## config.mk

```make
export PLATFORM = ihp-sg13g2
export DESIGN_NAME = csa_stream_accumulator
export DESIGN_NICKNAME = d
export VERILOG_FILES = /design/src/rtl/csa_stream_accumulator.sv
export SDC_FILE = /design/constraint.sdc
export NUM_CORES = 1
export LEC_CHECK = 0
export CAP_MARGIN = 20
export CORE_MARGIN = 24
export CORE_UTILIZATION = 40
export CTS_CLUSTER_DIAMETER = 200
export DETAILED_ROUTE_END_ITERATION = 12
export DONT_BUFFER_PORTS = 1
export SLEW_MARGIN = 20
export SYNTH_ARGS = -nofsm -noshare
export SYNTH_HDL_FRONTEND = slang
export SYNTH_SLANG_ARGS = --single-unit
```

## constraint.sdc

```tcl
create_clock -name clk -period 1.28 [get_ports clk]
set_clock_uncertainty 0.15 [all_clocks]
set_input_delay 0.256 -clock clk [delete_from_list [all_inputs] [get_ports clk]]
set_output_delay 0.256 -clock clk [all_outputs]
set_load 0.01 [all_outputs]
```

## src/rtl/csa_stream_accumulator.sv

```systemverilog
// -----------------------------------------------------------------------------
// csa_stream_accumulator
//
// Purpose
//   Sums a variable-length stream of unsigned WIDTH-bit operands (1..MAX_OPS
//   per transaction). Each accepted operand is folded into a redundant
//   sum/carry pair with one 3:2 compression, so the per-beat critical path is a
//   single full-adder level regardless of ACC_W. One carry-propagate add
//   resolves the pair once the transaction's last operand has arrived.
//
// Ports
//   clk           in   1      clock, rising edge
//   rst_n         in   1      asynchronous active-low reset
//   in_valid      in   1      operand beat valid
//   in_ready      out  1      block can accept an operand (state decode only)
//   in_data       in   WIDTH  operand, unsigned, zero-extended to ACC_W
//   in_last       in   1      final operand of the transaction
//   out_valid     out  1      result valid
//   out_ready     in   1      consumer accepts result
//   out_sum       out  ACC_W  sum of the transaction operands, mod 2^ACC_W
//   out_count     out  CNT_W  operands accepted, saturating at MAX_OPS
//   out_overflow  out  1      more than MAX_OPS operands were accepted
//
// Flow: ACCUM (take beats) -> RESOLVE (one cycle, final add) -> OUTPUT (hold
// result until out_ready) -> ACCUM.
// -----------------------------------------------------------------------------
module csa_stream_accumulator #(
    parameter  int WIDTH   = 4,
    parameter  int MAX_OPS = 16,
    localparam int ACC_W   = WIDTH + $clog2(MAX_OPS),
    localparam int CNT_W   = $clog2(MAX_OPS + 1)
) (
    input  logic             clk,
    input  logic             rst_n,
    input  logic             in_valid,
    output logic             in_ready,
    input  logic [WIDTH-1:0] in_data,
    input  logic             in_last,
    output logic             out_valid,
    input  logic             out_ready,
    output logic [ACC_W-1:0] out_sum,
    output logic [CNT_W-1:0] out_count,
    output logic             out_overflow
);

    typedef enum logic [1:0] {
        ST_ACCUM   = 2'd0,
        ST_RESOLVE = 2'd1,
        ST_OUTPUT  = 2'd2
    } state_t;

    localparam logic [CNT_W-1:0] CNT_MAX = CNT_W'(MAX_OPS);

    // 3:2 compressor, sum half.
    function automatic logic [ACC_W-1:0] csa_sum(
        input logic [ACC_W-1:0] a,
        input logic [ACC_W-1:0] b,
        input logic [ACC_W-1:0] c
    );
        return a ^ b ^ c;
    endfunction

    // 3:2 compressor, carry half. The carry out of the top bit is dropped,
    // which is exactly the mod 2^ACC_W wrap the result is defined with.
    function automatic logic [ACC_W-1:0] csa_carry(
        input logic [ACC_W-1:0] a,
        input logic [ACC_W-1:0] b,
        input logic [ACC_W-1:0] c
    );
        return ((a & b) | (a & c) | (b & c)) << 1;
    endfunction

    // Operand counter increment, saturating at MAX_OPS.
    function automatic logic [CNT_W-1:0] sat_inc(input logic [CNT_W-1:0] cnt);
        if (cnt == CNT_MAX) begin
            return cnt;
        end
        return cnt + CNT_W'(1);
    endfunction

    state_t           state_q,     state_d;
    logic [ACC_W-1:0] s_reg_q,     s_reg_d;
    logic [ACC_W-1:0] c_reg_q,     c_reg_d;
    logic [CNT_W-1:0] count_q,     count_d;
    logic             ovf_q,       ovf_d;
    logic             in_ready_q,  in_ready_d;
    logic             out_valid_q, out_valid_d;
    logic [ACC_W-1:0] out_sum_q,   out_sum_d;
    logic [CNT_W-1:0] out_count_q, out_count_d;
    logic             out_ovf_q,   out_ovf_d;

    logic             beat;
    logic [ACC_W-1:0] operand;

    assign beat    = in_valid & in_ready_q;
    assign operand = ACC_W'(in_data);

    always_comb begin
        state_d     = state_q;
        s_reg_d     = s_reg_q;
        c_reg_d     = c_reg_q;
        count_d     = count_q;
        ovf_d       = ovf_q;
        out_sum_d   = out_sum_q;
        out_count_d = out_count_q;
        out_ovf_d   = out_ovf_q;

        case (state_q)
            ST_ACCUM: begin
                if (beat) begin
                    s_reg_d = csa_sum(s_reg_q, c_reg_q, operand);
                    c_reg_d = csa_carry(s_reg_q, c_reg_q, operand);
                    count_d = sat_inc(count_q);
                    // Overflow is flagged by the first beat that arrives
                    // with the counter already full.
                    if (count_q == CNT_MAX) begin
                        ovf_d = 1'b1;
                    end
                    if (in_last) begin
                        state_d = ST_RESOLVE;
                    end
                end
            end

            ST_RESOLVE: begin
                out_sum_d   = s_reg_q + c_reg_q;
                out_count_d = count_q;
                out_ovf_d   = ovf_q;
                state_d     = ST_OUTPUT;
            end

            ST_OUTPUT: begin
                if (out_ready) begin
                    s_reg_d = '0;
                    c_reg_d = '0;
                    count_d = '0;
                    ovf_d   = 1'b0;
                    state_d = ST_ACCUM;
                end
            end

            default: begin
                state_d = ST_ACCUM;
            end
        endcase

        // Handshake flags are decoded from the next state and registered, so
        // neither depends combinationally on in_valid or out_ready.
        in_ready_d  = (state_d == ST_ACCUM);
        out_valid_d = (state_d == ST_OUTPUT);
    end

    always_ff @(posedge clk or negedge rst_n) begin
        if (!rst_n) begin
            state_q     <= ST_ACCUM;
            s_reg_q     <= '0;
            c_reg_q     <= '0;
            count_q     <= '0;
            ovf_q       <= 1'b0;
            in_ready_q  <= 1'b0;
            out_valid_q <= 1'b0;
            out_sum_q   <= '0;
            out_count_q <= '0;
            out_ovf_q   <= 1'b0;
        end else begin
            state_q     <= state_d;
            s_reg_q     <= s_reg_d;
            c_reg_q     <= c_reg_d;
            count_q     <= count_d;
            ovf_q       <= ovf_d;
            in_ready_q  <= in_ready_d;
            out_valid_q <= out_valid_d;
            out_sum_q   <= out_sum_d;
            out_count_q <= out_count_d;
            out_ovf_q   <= out_ovf_d;
        end
    end

    assign in_ready     = in_ready_q;
    assign out_valid    = out_valid_q;
    assign out_sum      = out_sum_q;
    assign out_count    = out_count_q;
    assign out_overflow = out_ovf_q;

endmodule

```

* Word-level counts from Yosys, hierarchy flattened
Index checks and enable logic that the tools add are counted.
Word-level totals: register bits 40, output and inout bits 16, logic and storage cells 54, bits of input ports 9
Cells by class: reductions and logical operators 6, bitwise gates (word level) 8, multiplexer cells 20, eq/ne operators 8, $add $sub $neg 2
Operator list (count):
- case mux 8 bit (2 select lines) | 2
- 2-to-1 mux 8 bit | 3
- 2-to-1 mux 5 bit | 3
- bitwise AND 7 x 4 -> 7 bit | 2
- bitwise OR 7 bit | 2
- case mux 5 bit (2 select lines) | 1
- adder 8 bit | 1
- AND reduction 4 bit | 2
- XOR 8 x 4 -> 8 bit | 1
- XOR 8 bit | 1
- bitwise AND 7 bit | 1
- 2-to-1 mux 1 bit | 6
- 2-to-1 mux 2 bit | 3
- inequality test 2 bit (second input constant) | 3
- case mux 2 bit (3 select lines) | 1
- adder 5 x 1 -> 5 bit (second input constant) | 1
- == test 5 bit (second input constant) | 1
- == test 2 bit (second input constant) | 2
- logical NOT 2 bit | 2
- inequality test 3 bit (second input constant) | 1
- AND reduction 3 bit | 1
- == test 2 x 1 -> 1 bit (second input constant) | 1
- case mux 1 bit (2 select lines) | 1
- nonzero test 2 bit | 1
- bitwise AND 1 bit | 1

* Longest topological paths before layout
Gate-level depths: netlist (run 1).
depth after elaboration 7, mapped depth 7, mapped depth without buffers 6

* Least setup slack after synthesis (run 1)
OpenSTA, ideal clock, no wires.
path type register -> register, start register, netlist name out_valid, end register count_q[4], library setup time 0.122 ns, data required time 1.008 ns, period minus slack after synthesis 1.263 ns, path buffers 1, cell stages (with the launch flop) 8, path slack 0.017 ns, arrival time 0.991 ns, cell sequence dfrbpq_1 > or2_1 > buf_1 > o21ai_1 > nand4_1 > nor2_1 > xnor2_1 > nor2_1
RTL lines:
- to (signal assigned) | line 169 | count_q <= count_d;
- to (decl) | line 84 | logic [CNT_W-1:0] count_q, count_d;

==> flow_summary_export.csv, run 1 <==
group,metric,value,unit
outcome,status,"complete, but fails checks",
outcome,violations,"fanout limit",
routing,wl_per_cell,24.3,um
logic_synthesis,yosysSeqAreaShare,0.546,
logic_synthesis,synthSimpleGateAreaFrac,0.169,
layout,syn_to_final_growth,10.8,%
global_route,grt_pass1_vias,1366,
logic_synthesis,synth_area,0.00341,mm^2
clock_network,clock_path_buffers,2,
power,pwr-share-clk,0.132,
power,swShare,0.267,
job,drv_cap,0,
place,gp_congestion,0.485,
logic_synthesis,synthMuxAreaShare,0.0319,
logic_synthesis,synth-compound-area-share,0.137,
die,tap-cell-count,0,
die,fp.coreArea,0.00801,mm^2
power,combPwrFrac,0.247,
sta,setup_ws,38.3,ps
power,p_leak,0.284,uW
routing,drc,0,
global_route,grt_max_degree,39,
clock_network,clk_pin_slew,40,ps
clock_network,cts.sinks,38,
layout,antenna_cells,0,
sta,worstMarginPinSlew,611,ps
layout,multi_input_comb_area,0.00146,mm^2
die,dieArea,0.0197,mm^2
die,die_height,140,um
routing,avgViaCountPerCell,6.04,
setup_path,reg2regPathDepth,7,
setup_path,crit_path_end_kind,"asynchronous set/reset pin",
sta,slew_headroom,0.756,
routing,drtAntennaViolNets,0,
setup_path,worstPathMaxFanout,23,
setup_path,cp.depth,1,
global_route,grt_pass1_wl,8830,um
logic_synthesis,syn_avg_cell_area,17.0,um^2
sta,final-max-slew-violation-count,0,
clock_network,htreeDepth,3,
place,pre_cts_slack,25.3,ps
power,internal-power,2930,uW
layout,n_fill_cell,465,
sta,period_share,0.970,
clock_network,cts_buffers,9,
power,ir_worst_vdd,6.05,mV
setup_path,start_kind,"input port",
setup_path,crit_buf_inv,1,
clock_network,cts_tree,"done",
layout,postLayoutCellArea,0.00378,mm^2
setup_path,path_cells,"dlygate4sd3_1",
layout,final_common_cell,"dfrbpq_1",
layout,drive_above_1_share,0.0736,
routing,drt_wl_total,5620,um
sta,drv_fanout,2,
layout,layout_common_cells,"dfrbpq_1 (38), o21ai_1 (32), nand2_1 (28)",
sta,fmax,805,MHz
clock_network,clk_latency,220,ps
setup_path,arrival,1030,ps
power,switchingPower,1070,uW
power,power_density,1060,mW/mm^2
logic_synthesis,synth_cell_type_count,22,
global_route,antenna_found_initial,0,
clock_network,cts.root.buffer_cell,"buf_4",
setup_path,slowest_stage,"dlygate4sd3_1",
sta,fin_crit,1240,ps
setup_path,cpPeakStageDelay,770,ps
setup_path,required,1060,ps
power,seqPwrFrac,0.620,
logic_synthesis,syn_inst,200,
logic_synthesis,syn_nets,209,
place,io_buffers,0,
routing,vias,1396,
layout,nNetsFinal,240,
die,die_w,140,um
routing,drt-initial-drc-count,83,
logic_synthesis,synth-xor-area-share,0.0852,
logic_synthesis,synth_comb_area_leader,"simple AND/OR/NAND/NOR gates",
die,fp-row-count,23,
sta,finalSetupViolations,0,
global_route,grt_usage,0.0415,
setup_path,path_delay_family,"buffers and inverters",
logic_synthesis,ys_ff_latch,38,
worst_hold_path,holdPathStages,2,
worst_hold_path,hold_class,"input port to flop",
layout,seq_area,0.00186,mm^2
routing,drtPass1Iterations,4,
global_route,globalRoute.totalOverflow,0,
die,start_util,0.425,
logic_synthesis,yosys_warnings,1,
place,dp_hpwl,4050,um
die,boundaryPins,25,
sta,hold_viol_final,0,
setup_path,worstSetupPathType,"input port to asynchronous set/reset pin",
place,placed_area,0.00352,mm^2
layout make-up:
| class | count | area share |
|---|---|---|
| sequential | 38 | 0.493 |
| clock inverter | 2 | 0.00288 |
| clock buffer | 9 | 0.0346 |
| timing repair buffer | 28 | 0.0726 |
| inverter | 8 | 0.0115 |
| multi-input combinational | 146 | 0.385 |
cell usage after synthesis (all sizes together):
master  count  area, um^2
nor4        1        10.9
nor3        5        45.4
nand2      28         203
a21o        3        38.1
o21ai      32         290
mux2        6         109
and2        2        18.1
or2         4        36.3
a22oi       1        10.8
a221oi      2        29.0
nand2b      4        36.3
nand3      10        90.7
inv         8        43.5
nor2       13        94.3
a21oi      11        99.8
dfrbpq     38        1860
nand4       1        10.9
nand3b      1        12.7
xor2        7         102
buf         8        58.1
xnor2      13         189
nor2b       2        18.1
power groups by stage:
stage,registers [uW],logic [uW],clock network [uW]
after floorplan,2470,661,0
after global placement,2510,919,0
after detailed placement,2520,927,0
after CTS,2500,940,546
after global routing,2540,1120,600
final,2480,989,529
path summary, 6_finish.rpt:
kind                                  from    endpoint  slack, ps
worst max-delay path                 rst_n  out_sum[1]         40
worst max register to register  state_q[0]  s_reg_q[1]         80
worst min-delay path             out_ready   out_valid         40
max in group clk                state_q[0]  s_reg_q[1]         80
min in group asynchronous            rst_n  out_sum[7]        750
worst min register to register       ovf_q       ovf_q        140
flip-flops by register name, indices dropped and copies added, names as in the netlist:
signal        cells
state_q           1
c_reg_q           7
out_valid         1
in_ready          1
out_overflow      1
ovf_q             1
out_sum           8
s_reg_q           8
count_q           5
out_count         5
cell families after synthesis:
kind of cell	Yosys count
muxes	6
DFF	38
xor gates and xnor gates	20
and+or+nand+nor	71
AOI/OAI and AO/OA	49
buffers and inverters	16
metal layers:
| layer | wire, um | GRT usage | share of wire | vias to the layer above |
|---|---|---|---|---|
| Metal1 | - | - | - | 768 |
| Metal2 | 3110 | 0.106 | 0.55 | 621 |
| Metal3 | 2470 | 0.0645 | 0.44 | 7 |
| Metal4 | 39 | 0 | 0.0069 | 0 |
| Metal5 | 0 | 0 | 0 | - |
repair_timing:
action,CTS,global route
hold endpoints to repair,2,23
resized for setup,0,6
setup buffers,0,4
setup endpoints to repair,0,14
hold buffers,2,2
metrics by stage:
step / TNS, ps / std cells / total power, uW / util / hold slack, ps
detailed placement: 0 / 212 / 3450 / 0.439 / 130
global placement: 0 / 212 / 3430 / 0.439 / 127
finish: 0 / 231 / 4000 / 0.471 / 41.6
global route: -2.96 / 231 / 4260 / 0.471 / 36.6
floorplan: 0 / 200 / 3130 / - / 111
CTS: 0 / 225 / 3990 / 0.461 / 0.853
Note: power is estimated with default switching activity, not from simulation.
==> run 2: changes to the inputs <==
- clock period: 1.28 -> 1.5 ns (I/O delays scaled with it)
==> run 2 against run 1 <==
  * The flow now finishes without violations
  * Sequential power is 13% lower
  * Worst hold slack worse by 25 ps
  * Critical path depth is 5 higher
  * Highest routed layer unchanged
  * Setup slack better by 120 ps
==> flow_summary_export.csv, run 2 (synthesis results as in run 1) <==
group,metric,value,unit
routing,wl_metal4,18,um
die,fp-row-count,23,
routing,drtAntennaViolNets,0,
sta,fmax,744,MHz
routing,wl_per_cell,24.9,um
routing,vias,1339,
sta,final-max-slew-violation-count,0,
routing,wl_metal3,2360,um
clock_network,cts_tree,"done",
routing,drt_wl_total,5330,um
place,io_buffers,0,
layout,drive_above_1_share,0.0514,
die,tap-cell-count,0,
sta,period_share,0.896,
routing,wirelength_metal2,2960,um
sta,fin_crit,1340,ps
die,boundaryPins,25,
setup_path,required,1460,ps
clock_network,clock_path_buffers,2,
global_route,antenna_found_initial,0,
sta,fin_setup_tns,0,ps
sta,setup_ws,157,ps
global_route,grt_max_degree,39,
layout,postLayoutCellArea,0.00358,mm^2
global_route,globalRoute.totalOverflow,0,
routing,drtPass1Iterations,4,
place,placed_area,0.00343,mm^2
place,pre_cts_slack,157,ps
power,p_leak,0.287,uW
global_route,grt_pass1_wl,8390,um
sta,rsz0062_at_grt,"no",
sta,drv_fanout,0,
die,die_height,140,um
setup_path,crit_path_end_kind,"flop",
routing,drt-initial-drc-count,104,
global_route,grt_pass1_vias,1341,
clock_network,clk_pin_slew,40,ps
setup_path,worstSetupPathType,"flop to flop",
clock_network,cts.root.buffer_cell,"buf_4",
sta,finalSetupViolations,0,
clock_network,cts_resized,0,
setup_path,arrival,1300,ps
layout,final_common_cell,"dfrbpq_1",
sta,slew_headroom,0.911,
layout,syn_to_final_growth,5.17,%
global_route,grt_usage,0.0396,
routing,drc,0,
setup_path,start_kind,"flop",
setup_path,worstPathMaxFanout,8,
clock_network,cts_buffers,9,
layout,layout_common_cells,"dfrbpq_1 (38), o21ai_1 (32), nand2_1 (28)",
sta,hold_viol_final,0,
sta,worstMarginPinSlew,224,ps
die,dieArea,0.0197,mm^2
die,die_w,140,um
worst_hold_path,hold_class,"input port to asynchronous set/reset pin",
die,fp.coreArea,0.00801,mm^2
die,start_util,0.425,
place,dp_hpwl,3890,um
clock_network,clk_latency,230,ps
layout,antenna_cells,0,
layout,nNetsFinal,223,
place,gp_congestion,0.488,
clock_network,htreeDepth,3,
routing,avgViaCountPerCell,6.26,
outcome,status,"complete, no violations",
job,drv_cap,0,
clock_network,cts.sinks,38,
power,power_density,920,mW/mm^2
power,ir_worst_vdd,4.78,mV
run 2: area by class of cell:
cell class / instances / area, um^2
Clock inverter: 2 / 10.9
Fill cell: 500 / 4430
Inverter: 8 / 43.5
Clock buffer: 9 / 131
Timing Repair Buffer: 11 / 92.5
Multi-Input combinational cell: 146 / 1440
Sequential cell: 38 / 1860
run 2: final timing paths:
path                            startpoint         end  slack [ps]  cells after the start
worst max register to register   out_valid  c_reg_q[5]         160                      6
min in group clk                in_data[0]  c_reg_q[1]          30                      2
worst max-delay path             out_valid  c_reg_q[5]         160                      6
worst min-delay path                 rst_n  out_sum[7]          20                      0
worst min register to register       ovf_q       ovf_q         140                      2
max in group asynchronous            rst_n  s_reg_q[1]        1140                      0
run 2: report_power, final:
group          switching [uW]  internal [uW]  total, uW
sequential                280           1880       2160
combinational             355            325        680
clock                     231            224        455
total                     866           2430       3300
run 2: metal layers:
layer / up-vias / GRT usage / part of all wire
Metal1: 743 / - / -
Metal2: 589 / 0.0974 / 0.55
Metal3: 7 / 0.0647 / 0.44
Metal4: 0 / 0 / 0.0034
Metal5: - / 0 / 0
run 2: timing repair:
action,4_1_cts,5_1_grt
hold endpoints to repair,0,1
setup buffers,0,0
hold buffers,0,1
run 2: through the flow:
stage	total power (uW)	utilization	hold slack, ps	cells
6_report	3300	0.447	16.8	214
5_1_grt	3500	0.447	10.8	214
4_1_cts	3330	0.445	10.9	213
3_5_place_dp	2880	0.428	132	202
3_3_place_gp	2860	0.428	128	202
2_1_floorplan	2670	-	111	200
run 2: critical path, cell delays in order (launching register included):
cell and delay (ps):
dfrbpq_1 240, or2_1 170, o21ai_1 140, buf_1 140, buf_1 200, buf_1 130
o21ai_1 60
==> run 3: changes to the inputs <==
- GPL_TIMING_DRIVEN: unset -> 0
==> run 3 against run 2 <==
  * Total power rose by 0.48%
  * Routed wire length rose by 3.3%
  * Cell count rose by 1.9%
  * Cell area rose by 1.2%
  * Clock-buffer cell count did not move
  * Sequential power barely moved
  * Largest power group unchanged
  * Highest routed layer unchanged
==> flow_summary_export.csv, run 3 (synthesis results as in run 1) <==
group,metric,value,unit
global_route,grt_pass1_wl,8680,um
clock_network,cts_buffers,9,
layout,antenna_cells,0,
setup_path,r2r-start,"out_valid",
layout,post-route-util,0.452,
layout,nNetsFinal,227,
outcome,status,"complete, no violations",
routing,drt-initial-drc-count,105,
sta,rsz0062_at_grt,"no",
clock_network,cts.root.buffer_cell,"buf_4",
global_route,globalRoute.totalOverflow,0,
routing,drtPass1Iterations,4,
sta,hold_viol_final,0,
power,ir_worst_vdd,6.54,mV
die,die_height,140,um
global_route,grt_pass1_vias,1339,
clock_network,clk_pin_slew,40,ps
setup_path,arrival,1330,ps
clock_network,cts_tree,"done",
global_route,metal4_usage,0,
global_route,use_metal3,0.0629,
setup_path,worstSetupPathType,"flop to flop",
global_route,antenna_found_initial,0,
global_route,grt_usage,0.0412,
die,die_w,140,um
die,fp-row-count,23,
sta,worstMarginPinSlew,237,ps
global_route,grt_max_degree,39,
die,fp.coreArea,0.00801,mm^2
setup_path,worstPathMaxFanout,6,
die,tap-cell-count,0,
clock_network,htreeDepth,3,
worst_hold_path,hold_class,"input port to asynchronous set/reset pin",
routing,drtAntennaViolNets,0,
clock_network,clock_path_buffers,2,
job,drv_cap,0,
routing,wl_per_cell,25.3,um
die,start_util,0.425,
layout,drive_above_1_share,0.0688,
die,dieArea,0.0197,mm^2
layout,layout_common_cells,"dfrbpq_1 (37), o21ai_1 (32), nand2_1 (28)",
routing,drc,0,
setup_path,start_kind,"flop",
routing,avgViaCountPerCell,6.13,
sta,fin_crit,1380,ps
global_route,metal2_usage,0.107,
sta,drv_fanout,0,
place,gp_congestion,0.485,
die,boundaryPins,25,
place,io_buffers,0,
sta,fmax,724,MHz
layout,syn_to_final_growth,6.39,%
sta,slew_headroom,0.906,
clock_network,cts.sinks,38,
clock_network,clk_latency,220,ps
layout,final_common_cell,"dfrbpq_1",
power,p_leak,0.289,uW
sta,fin_setup_tns,0,ps
sta,final-max-slew-violation-count,0,
global_route,busiest_layer,"Metal2",
setup_path,crit_path_start,"out_valid",
power,power_density,914,mW/mm^2
sta,finalSetupViolations,0,
routing,drt_wl_total,5510,um
setup_path,required,1450,ps
sta,period_share,0.921,
place,dp_hpwl,4070,um
routing,vias,1337,
setup_path,crit_path_end_kind,"flop",
## run 3: changes by cell type in the layout (fill, tap and decap cells not counted), sizes merged
cell  delta
buf      +4
## run 3: repair_timing
item,4_1_cts,5_1_grt
endpoints found under the setup margin,11,7
gates resized for setup,1,4
endpoints found under the hold margin,0,1
pin swaps,1,0
setup buffers,2,0
hold buffers,0,1
## run 3: through the flow
stage	hold slack (ps)	instances	power, uW	worst slack, ps	instance area (um^2)
after floorplan	111	200	2670	237	3410
after global placement	128	200	2840	39.2	3410
after detailed placement	133	204	2880	-26.6	3440
after CTS	7.86	217	3340	27.5	3600
after global routing	8.44	218	3530	39.5	3630
final	27.6	218	3310	118	3630
## run 3: critical path: stages (launching register included)
cell,delay [ps]
dfrbpq_2,220
or2_1,110
buf_1,110
o21ai_1,130
buf_2,110
nand4_1,160
nor2_1,110
xnor2_1,120
nor2_1,50
## run 3: layout make-up
cell class,instances,area [um^2]
Fill cell,478,4390
Sequential cell,38,1860
Multi-Input combinational cell,146,1460
Clock buffer,9,131
Timing Repair Buffer,7,63.5
Buffer,8,58.1
Inverter,8,43.5
Clock inverter,2,10.9
## run 3: where the power goes
part | switching [uW] | internal, uW | total [uW]
clock network | 223 | 224 | 447
logic | 362 | 339 | 701
registers | 281 | 1880 | 2160
total | 867 | 2450 | 3310
## run 3: path summary, 6_finish.rpt
check | endpoint | slack (ps) | depth (start not counted)
max in group asynchronous | out_sum[7] | 1140 | 0
max | count_q[4] | 120 | 8
min in group clk | c_reg_q[1] | 40 | 2
max reg2reg | count_q[4] | 120 | 8
min | out_valid | 30 | 0
min reg2reg | ovf_q | 140 | 2
## run 3: per-layer routing
layer   wire length, um  vias to the layer above
Metal1                -                      749
Metal2             3050                      581
Metal3             2430                        7
Metal4               28                        0
Metal5                0                        -
